==> src/rtl/i2c_reg_bank_if.sv <==
// Bus bundle between the I2C byte receiver / local readback user and the
// register bank. The bank is the slave; the receiver side is the master.
interface i2c_reg_bank_if #(
  parameter int NUM_REGS = 8
);
  logic [7:0]            data_i;
  logic                  data_valid_i;
  logic                  start_i;
  logic                  stop_i;
  logic [3:0]            rd_addr_i;
  logic [7:0]            rd_data_o;
  logic [8*NUM_REGS-1:0] regs_o;
  logic                  wr_strobe_o;
  logic [3:0]            wr_addr_o;
  logic                  busy_o;
  logic                  err_o;

  modport master (
    output data_i, data_valid_i, start_i, stop_i, rd_addr_i,
    input  rd_data_o, regs_o, wr_strobe_o, wr_addr_o, busy_o, err_o
  );

  modport slave (
    input  data_i, data_valid_i, start_i, stop_i, rd_addr_i,
    output rd_data_o, regs_o, wr_strobe_o, wr_addr_o, busy_o, err_o
  );
endinterface

==> src/rtl/i2c_reg_bank.sv <==
// Write decoder and register file fed by the I2C slave receiver.
// First byte after start is the register pointer; following bytes are
// written to consecutive registers with the pointer wrapping at NUM_REGS.
//
// state   | meaning
// --------+------------------------------------------
// IDLE    | no transaction open
// PTR     | transaction open, waiting for pointer byte
// DATA    | writing registers, pointer auto-increments
// DROP    | bad pointer seen, discard bytes until start/stop
module i2c_reg_bank #(
  parameter int          NUM_REGS    = 8,
  parameter logic [7:0]  RESET_VALUE = 8'h00
) (
  input  logic           clk,
  input  logic           reset,
  i2c_reg_bank_if.slave  bus
);

  localparam int         PTR_W = $clog2(NUM_REGS);
  localparam logic [7:0] LIMIT = 8'(NUM_REGS);

  typedef enum logic [1:0] {
    ST_IDLE = 2'd0,
    ST_PTR  = 2'd1,
    ST_DATA = 2'd2,
    ST_DROP = 2'd3
  } state_t;

  state_t           r_state;
  logic [PTR_W-1:0] r_ptr;
  logic             r_dv_q;
  logic [7:0]       r_regs [NUM_REGS];
  logic [7:0]       r_rd_data;
  logic             r_wr_strobe;
  logic [3:0]       r_wr_addr;
  logic             r_err;

  logic w_byte_evt;
  logic w_ptr_ok;
  logic w_rd_ok;

  // A byte is announced only by the rising edge of the valid level.
  assign w_byte_evt = bus.data_valid_i & ~r_dv_q;
  assign w_ptr_ok   = (bus.data_i < LIMIT);
  assign w_rd_ok    = ({4'b0000, bus.rd_addr_i} < LIMIT);

  // Transaction FSM, pointer, register writes and write/error flags.
  always_ff @(posedge clk or posedge reset) begin
    if (reset) begin
      r_state     <= ST_IDLE;
      r_ptr       <= '0;
      r_dv_q      <= 1'b0;
      r_wr_strobe <= 1'b0;
      r_wr_addr   <= 4'h0;
      r_err       <= 1'b0;
      for (int k = 0; k < NUM_REGS; k++) r_regs[k] <= RESET_VALUE;
    end else begin
      r_dv_q      <= bus.data_valid_i;
      r_wr_strobe <= 1'b0;
      if (bus.start_i) begin
        // Start (or repeated start) wins over a coincident byte and stop.
        r_state <= ST_PTR;
        r_err   <= 1'b0;
      end else begin
        case (r_state)
          ST_PTR: begin
            if (w_byte_evt) begin
              if (w_ptr_ok) begin
                r_ptr   <= bus.data_i[PTR_W-1:0];
                r_state <= ST_DATA;
              end else begin
                r_err   <= 1'b1;
                r_state <= ST_DROP;
              end
            end
          end
          ST_DATA: begin
            if (w_byte_evt) begin
              r_regs[r_ptr] <= bus.data_i;
              r_ptr         <= r_ptr + PTR_W'(1);
              r_wr_strobe   <= 1'b1;
              r_wr_addr     <= 4'(r_ptr);
            end
          end
          default: ;
        endcase
        // A coincident byte is still processed above; stop only closes.
        if (bus.stop_i) r_state <= ST_IDLE;
      end
    end
  end

  // Registered readback; a same-cycle write shows up one cycle later.
  always_ff @(posedge clk or posedge reset) begin
    if (reset) begin
      r_rd_data <= 8'h00;
    end else if (w_rd_ok) begin
      r_rd_data <= r_regs[bus.rd_addr_i[PTR_W-1:0]];
    end else begin
      r_rd_data <= 8'h00;
    end
  end

  genvar g;
  generate
    for (g = 0; g < NUM_REGS; g++) begin : g_flat
      assign bus.regs_o[8*g +: 8] = r_regs[g];
    end
  endgenerate

  assign bus.rd_data_o   = r_rd_data;
  assign bus.wr_strobe_o = r_wr_strobe;
  assign bus.wr_addr_o   = r_wr_addr;
  assign bus.busy_o      = (r_state != ST_IDLE);
  assign bus.err_o       = r_err;

endmodule

==> src/flat_wrapper.sv <==
// flat-port wrapper written by rule: the top's interface ports become plain ports
module i2c_reg_bank_flat 
#(
  parameter int          NUM_REGS    = 8,
  parameter logic [7:0]  RESET_VALUE = 8'h00
)
  (clk, reset, bus_data_i, bus_data_valid_i, bus_start_i, bus_stop_i, bus_rd_addr_i, bus_rd_data_o, bus_regs_o, bus_wr_strobe_o, bus_wr_addr_o, bus_busy_o, bus_err_o);
  i2c_reg_bank_if #(.NUM_REGS(NUM_REGS)) bus_i ();
  input  logic clk;
  input  logic reset;
  input wire logic [$bits(bus_i.data_i)-1:0] bus_data_i;
  input wire logic [$bits(bus_i.data_valid_i)-1:0] bus_data_valid_i;
  input wire logic [$bits(bus_i.start_i)-1:0] bus_start_i;
  input wire logic [$bits(bus_i.stop_i)-1:0] bus_stop_i;
  input wire logic [$bits(bus_i.rd_addr_i)-1:0] bus_rd_addr_i;
  output wire logic [$bits(bus_i.rd_data_o)-1:0] bus_rd_data_o;
  output wire logic [$bits(bus_i.regs_o)-1:0] bus_regs_o;
  output wire logic [$bits(bus_i.wr_strobe_o)-1:0] bus_wr_strobe_o;
  output wire logic [$bits(bus_i.wr_addr_o)-1:0] bus_wr_addr_o;
  output wire logic [$bits(bus_i.busy_o)-1:0] bus_busy_o;
  output wire logic [$bits(bus_i.err_o)-1:0] bus_err_o;
  assign bus_i.data_i = bus_data_i;
  assign bus_i.data_valid_i = bus_data_valid_i;
  assign bus_i.start_i = bus_start_i;
  assign bus_i.stop_i = bus_stop_i;
  assign bus_i.rd_addr_i = bus_rd_addr_i;
  assign bus_rd_data_o = bus_i.rd_data_o;
  assign bus_regs_o = bus_i.regs_o;
  assign bus_wr_strobe_o = bus_i.wr_strobe_o;
  assign bus_wr_addr_o = bus_i.wr_addr_o;
  assign bus_busy_o = bus_i.busy_o;
  assign bus_err_o = bus_i.err_o;
  i2c_reg_bank #(.NUM_REGS(NUM_REGS), .RESET_VALUE(RESET_VALUE)) u_core (.clk(clk), .reset(reset), .bus(bus_i));
endmodule
==> config.mk <==
export PLATFORM = ihp-sg13g2
export DESIGN_NAME = i2c_reg_bank_flat
export DESIGN_NICKNAME = d
export VERILOG_FILES = /design/src/rtl/i2c_reg_bank_if.sv /design/src/rtl/i2c_reg_bank.sv /design/src/flat_wrapper.sv
export SDC_FILE = /design/constraint.sdc
export NUM_CORES = 1
export LEC_CHECK = 0
export BUFFER_PORTS_ARGS = -buffer_cell sg13g2_buf_4
export CAP_MARGIN = 20
export CORE_MARGIN = 20
export CORE_UTILIZATION = 35
export DETAILED_ROUTE_END_ITERATION = 8
export GPL_ROUTABILITY_DRIVEN = 0
export PLACE_DENSITY = 0.69
export SLEW_MARGIN = 15
export SYNTH_ARGS = -nofsm -noshare
export SYNTH_HDL_FRONTEND = slang
export SYNTH_SLANG_ARGS = --single-unit
==> constraint.sdc <==
create_clock -name clk -period 2.2 [get_ports clk]
set_input_delay 0.11 -clock clk [delete_from_list [all_inputs] [get_ports clk]]
set_output_delay 0.11 -clock clk [all_outputs]
set_load 0.005 [all_outputs]
==> results.toml, run 1 <==
[status]
violations = "max-fanout violations"
status = "complete, but fails checks"

[die]
initial_core_util_pct = 36.0
ios = 96
tap_cells = 0
design.core.area_sq_um = 18900
die_h_microns = 180
die_w_microns = 180
rows = 36
fp.dieArea_sq_um = 32300

[cells_and_area]
layout_common_cells = "94 x buf_4, 83 x dfrbpq_1, 64 x mux2_1"
finalNetCount = 413
syn2layout_area_growth_pct = 34.0
layout_commonest_cell = "buf_4"
diodes = 0
drive_gt1_share_pct = 30.0
postLayoutCoreUtil_pct = 48.2

[logic_synthesis]
synth_cell_types = 28
yosysWarnings = 1
syn_area_sq_um = 6820
synthCells = 266
ys_seq_area_share_pct = 59.6
ys_ff_latch = 83
post_synth.cell_area_avg_sq_um = 25.6
syn-num-nets = 283

[critical_path]
cp.required_ns = 2.37
end_kind = "register"
path_max_fanout = 8
startpoint = "bus_data_valid_i"
reg2reg_from = "u_core.r_dv_q"
criticalPathCategory = "primary input to register"
cp.arrival_ns = 1.70
crit_path_start_kind = "primary input"

[drt]
route.metal4.wl_microns = 285
drtIter0Drc = 75
first_pass_iters = 4
drt-total-wl_microns = 14900
antenna_left = 0
wl_metal3_microns = 6960
post_drt_wl_per_cell_microns = 36.5
drcViolationCount = 0
num_vias = 2477
metal2_length_microns = 7610
viasPerCell = 6.09

[run]
maxCapViolCount = 0

[power]
power.leakage_nw = 695
power_density_nw_per_um2 = 420
peakVddDrop_mv = 6.78

[grt]
grt_max_degree = 17
grt_first_pass_wirelength_microns = 21700
grt-ovfl-total = 0
grt_antenna_before_repair = 0
grt_usage_pct = 6.39
first_global_vias = 2771

[clock_network]
cts_root_buffer = "buf_8"
clk_latency_ns = 0.30
clock-sinks = 83
cts_max_level = 4
clk_path_buf_depth = 2
cts_tree = "done"
cts_buffers = 17
clk_pin_slew_ns = 0.03

[timing]
worst_pin_slew_ns = 0.498
max_freq_mhz = 655
finalHoldViolCount = 0
setup_tns_ns = 0
slew-limit-headroom_pct = 80.1
drv_fanout = 1
fin_crit_sh_pct = 69.4
skew_ns = 0.00549
min_period_ns = 1.53
finalMaxSlewViolations = 0
finalSetupViolCount = 0
rsz0062_at_grt = "no"

[placement]
dp_hpwl_microns = 11400
io_buffers = 94

[min_path]
hp-class = "primary input to register"
hp-start = "bus_data_i[7]"
==> cells in the mapped netlist, drive strengths merged <==
cell    instances  share of area (%)
inv             5               0.40
tielo           1               0.11
nand3           5               0.67
dfrbpq         83                 60
nor4            4               0.80
a21o            1               0.19
a21oi          14                1.9
mux4           16                8.9
nand2          13                1.5
and3            1               0.19
buf            18                2.7
nand2b         12                1.8
o21ai           5               0.67
nor2b           2               0.27
or2             2               0.27
nor2           11                1.2
or4             1               0.21
and2            2               0.27
mux2           67                 18
nor3            3               0.40
==> area by class of cell <==
type                            count  area (sq um)
Timing Repair Buffer              129          1680
Inverter                            5          27.2
Clock buffer                       17           749
Multi-Input combinational cell    159          2530
Clock inverter                     13          70.8
Tie cell                            1          7.26
Sequential cell                    83          4070
Fill cell                        1023          9810
==> critical path, cell delays in order <==
cell	delay, ns
dlygate4sd3_1	0.35
buf_4	0.09
nand2b_2	0.07
or2_1	0.17
nor2_2	0.19
nand3_1	0.48
mux2_1	0.23
==> per-layer routing <==
metal | share of wire (%) | global-route usage (%)
Metal2 | 51 | 15.2
Metal3 | 47 | 10.8
Metal4 | 1.9 | 0
Metal5 | 0 | 0
==> kinds of logic after synthesis <==
group | share of synthesized area (%)
multiplexers | 26.8
flip-flops | 59.6
AND/OR/NAND/NOR | 7.58
buffers and inverters | 3.14
AO/OA/AOI/OAI | 2.71
other | 0.106
==> final timing paths <==
kind | to | slack [ns] | cells after the start
worst max-delay path | u_core.bus.regs_o[40] | 0.67 | 7
worst min-delay path | u_core.bus.regs_o[7] | 0.02 | 2
worst max register to register | u_core.bus.regs_o[40] | 0.72 | 5
worst min register to register | u_core.bus.err_o | 0.30 | 2
max in group asynchronous | u_core.bus.regs_o[19] | 1.38 | 5
min in group asynchronous | u_core.r_ptr[1] | 0.14 | 2
==> metrics by stage <==
stage / power (W) / setup slack, ns / hold WS, ns / std cells / cell area [sq um]
6_report: 0.00384 / 0.673 / 0.0223 / 407 / 9140
5_1_grt: 0.00393 / 0.581 / 0.00961 / 407 / 9140
4_1_cts: 0.00386 / 0.699 / 0.0111 / 406 / 9120
3_5_place_dp: 0.00226 / 0.743 / 0.210 / 370 / 8200
3_3_place_gp: 0.00226 / 0.767 / 0.210 / 370 / 8200
2_1_floorplan: 0.00219 / 0.444 / 0.142 / 266 / 6820
==> registers in the layout, indices dropped and copies added, names as in the netlist <==
name	count
u_core.bus.err_o	1
u_core.bus.wr_addr_o	3
u_core.bus.wr_strobe_o	1
u_core.r_ptr	3
u_core.r_state	2
u_core.r_dv_q	1
u_core.bus.rd_data_o	8
u_core.bus.regs_o	64
==> timing repair <==
action                                  in CTS  in global routing
hold buffers                                 6                  1
setup buffers                                0                  0
endpoints found under the setup margin       0                  0
endpoints found under the hold margin       10                  1
gates resized for setup                      0                  0
==> power by group <==
part           switching [W]  internal [W]
Sequential         0.0000138       0.00207
Combinational      0.0000752     0.0000924
Clock               0.000486       0.00110
Total               0.000575       0.00326
No activity file was read; power rests on OpenSTA's default activity.
==> run 2: changes to the inputs <==
==> constraint.sdc (replaced) <==
create_clock -name clk -period 1.5 [get_ports clk]
set_input_delay 0.075 -clock clk [delete_from_list [all_inputs] [get_ports clk]]
set_output_delay 0.075 -clock clk [all_outputs]
set_load 0.005 [all_outputs]
==> results.toml, run 2 (synthesis results as in run 1) <==
[drt]
route.metal4.wl_microns = 63
drt-total-wl_microns = 15100
first_pass_iters = 4
antenna_left = 0
viasPerCell = 6.07
post_drt_wl_per_cell_microns = 36.2
drcViolationCount = 0
drtIter0Drc = 78
num_vias = 2531
wl_metal3_microns = 6910
metal2_length_microns = 8110

[critical_path]
path_cells = "dlygate4sd3_1, buf_4, nand2b_2, or2_1, nor2_2, and3_1, mux2_1"
criticalPathCategory = "primary input to register"
cp.required_ns = 1.67
reg2reg_from = "u_core.r_dv_q"
cp.arrival_ns = 1.48
crit_path_start_kind = "primary input"
cp_num_buf_inv = 2
reg2reg_slack_ns = 0.20
path_max_fanout = 8
path_delay_family = "simple AND/OR/NAND/NOR gates"
end_kind = "register"
slowest_delay_ns = 0.35
rr_worst_depth = 5
crit_path_end = "u_core.bus.regs_o[57]"
path_depth = 7
r2r-end = "u_core.bus.regs_o[57]"
critPathSlowestCell = "dlygate4sd3_1"
startpoint = "bus_data_valid_i"

[cells_and_area]
drive_gt1_share_pct = 30.7
finalNetCount = 423
layout_common_cells = "94 x buf_4, 83 x dfrbpq_1, 64 x mux2_1"
fin_area_sq_um = 9260
diodes = 0
syn2layout_area_growth_pct = 35.7
layout_commonest_cell = "buf_4"
postLayoutCoreUtil_pct = 48.9
largest_reg_flops = 64
fin_cells = 417

[min_path]
hp-class = "primary input to register"

[status]
violations = "max-fanout violations"
status = "complete, but fails checks"

[clock_network]
cts_resized = 0
cts_buffers = 17
clock-sinks = 83
clk_latency_ns = 0.29
cts_root_buffer = "buf_8"
cts_tree = "done"
cts_max_level = 4
clk_path_buf_depth = 2
clk_pin_slew_ns = 0.03

[grt]
grt_max_degree = 17
grt_usage_pct = 6.47
first_global_vias = 2825
grt-ovfl-total = 0
grt_antenna_before_repair = 0
grt_first_pass_wirelength_microns = 22300

[power]
p_total_w = 0.00565
power_density_nw_per_um2 = 610
power.leakage_nw = 688
peakVddDrop_mv = 11.3

[run]
maxCapViolCount = 0

[timing]
setup_tns_ns = 0
drv_fanout = 1
slew-limit-headroom_pct = 89.3
finalHoldViolCount = 0
skew_ns = 0.00739
finalSetupViolCount = 0
fin_crit_sh_pct = 87.1
rsz0062_at_grt = "no"
min_period_ns = 1.31
worst_pin_slew_ns = 0.267
max_freq_mhz = 765
finalMaxSlewViolations = 0

[die]
tap_cells = 0
die_h_microns = 180
die_w_microns = 180
initial_core_util_pct = 36.0
design.core.area_sq_um = 18900
rows = 36
ios = 96
fp.dieArea_sq_um = 32300

[placement]
dpl_cell_area_sq_um = 8260
io_buffers = 94
dp_hpwl_microns = 11700
dp.cells = 376
run 2: per-stage QoR:
step | hold slack (ns) | setup WS (ns)
floorplan | 0.107 | 0.397
global placement | 0.176 | 0.246
detailed placement | 0.176 | 0.211
CTS | 0.00174 | 0.203
global route | 0.00483 | 0.116
finish | 0.0279 | 0.193
run 2: cell type report:
| cell class | count | area (sq um) |
|---|---|---|
| fill | 1028 | 9690 |
| sequential | 83 | 4070 |
| tie | 1 | 7.26 |
| multi-input combinational | 159 | 2530 |
| timing repair buffer | 139 | 1800 |
| clock buffer | 17 | 749 |
| inverter | 5 | 29.0 |
| clock inverter | 13 | 70.8 |
run 2: worst min-delay path, cell delays in order:
cell and delay, ns:
buf_4 0.08, nand2b_1 0.07, a21oi_1 0.06
run 2: worst min path at each step:
stage / slack [ns] / from / to / cells after the start
after CTS: 0.002 / bus_rd_addr_i[1] / u_core.bus.rd_data_o[5] / 3
final: 0.03 / bus_rd_addr_i[1] / u_core.bus.rd_data_o[5] / 3
after global placement: 0.18 / bus_data_valid_i / u_core.r_dv_q / 1
after global routing: 0.005 / bus_rd_addr_i[1] / u_core.bus.rd_data_o[5] / 3
after detailed placement: 0.18 / bus_data_valid_i / u_core.r_dv_q / 1
after floorplan: 0.11 / bus_data_valid_i / u_core.r_dv_q / 0
run 2: metal layers:
metal / GRT usage (%) / vias up / share of wire [%]
Metal1: - / 1326 / -
Metal2: 15.7 / 1186 / 54
Metal3: 10.7 / 19 / 46
Metal4: 0 / 0 / 0.42
Metal5: 0 / - / 0
run 2: what timing repair did:
item                       in CTS  in global routing
setup endpoints to repair       0                  0
hold endpoints to repair       28                  0
hold buffers                   11                  0
setup buffers                   0                  0
run 2: where the power goes:
part | switching (W) | internal [W]
registers | 0.0000190 | 0.00303
clock network | 0.000723 | 0.00162
logic | 0.000113 | 0.000141
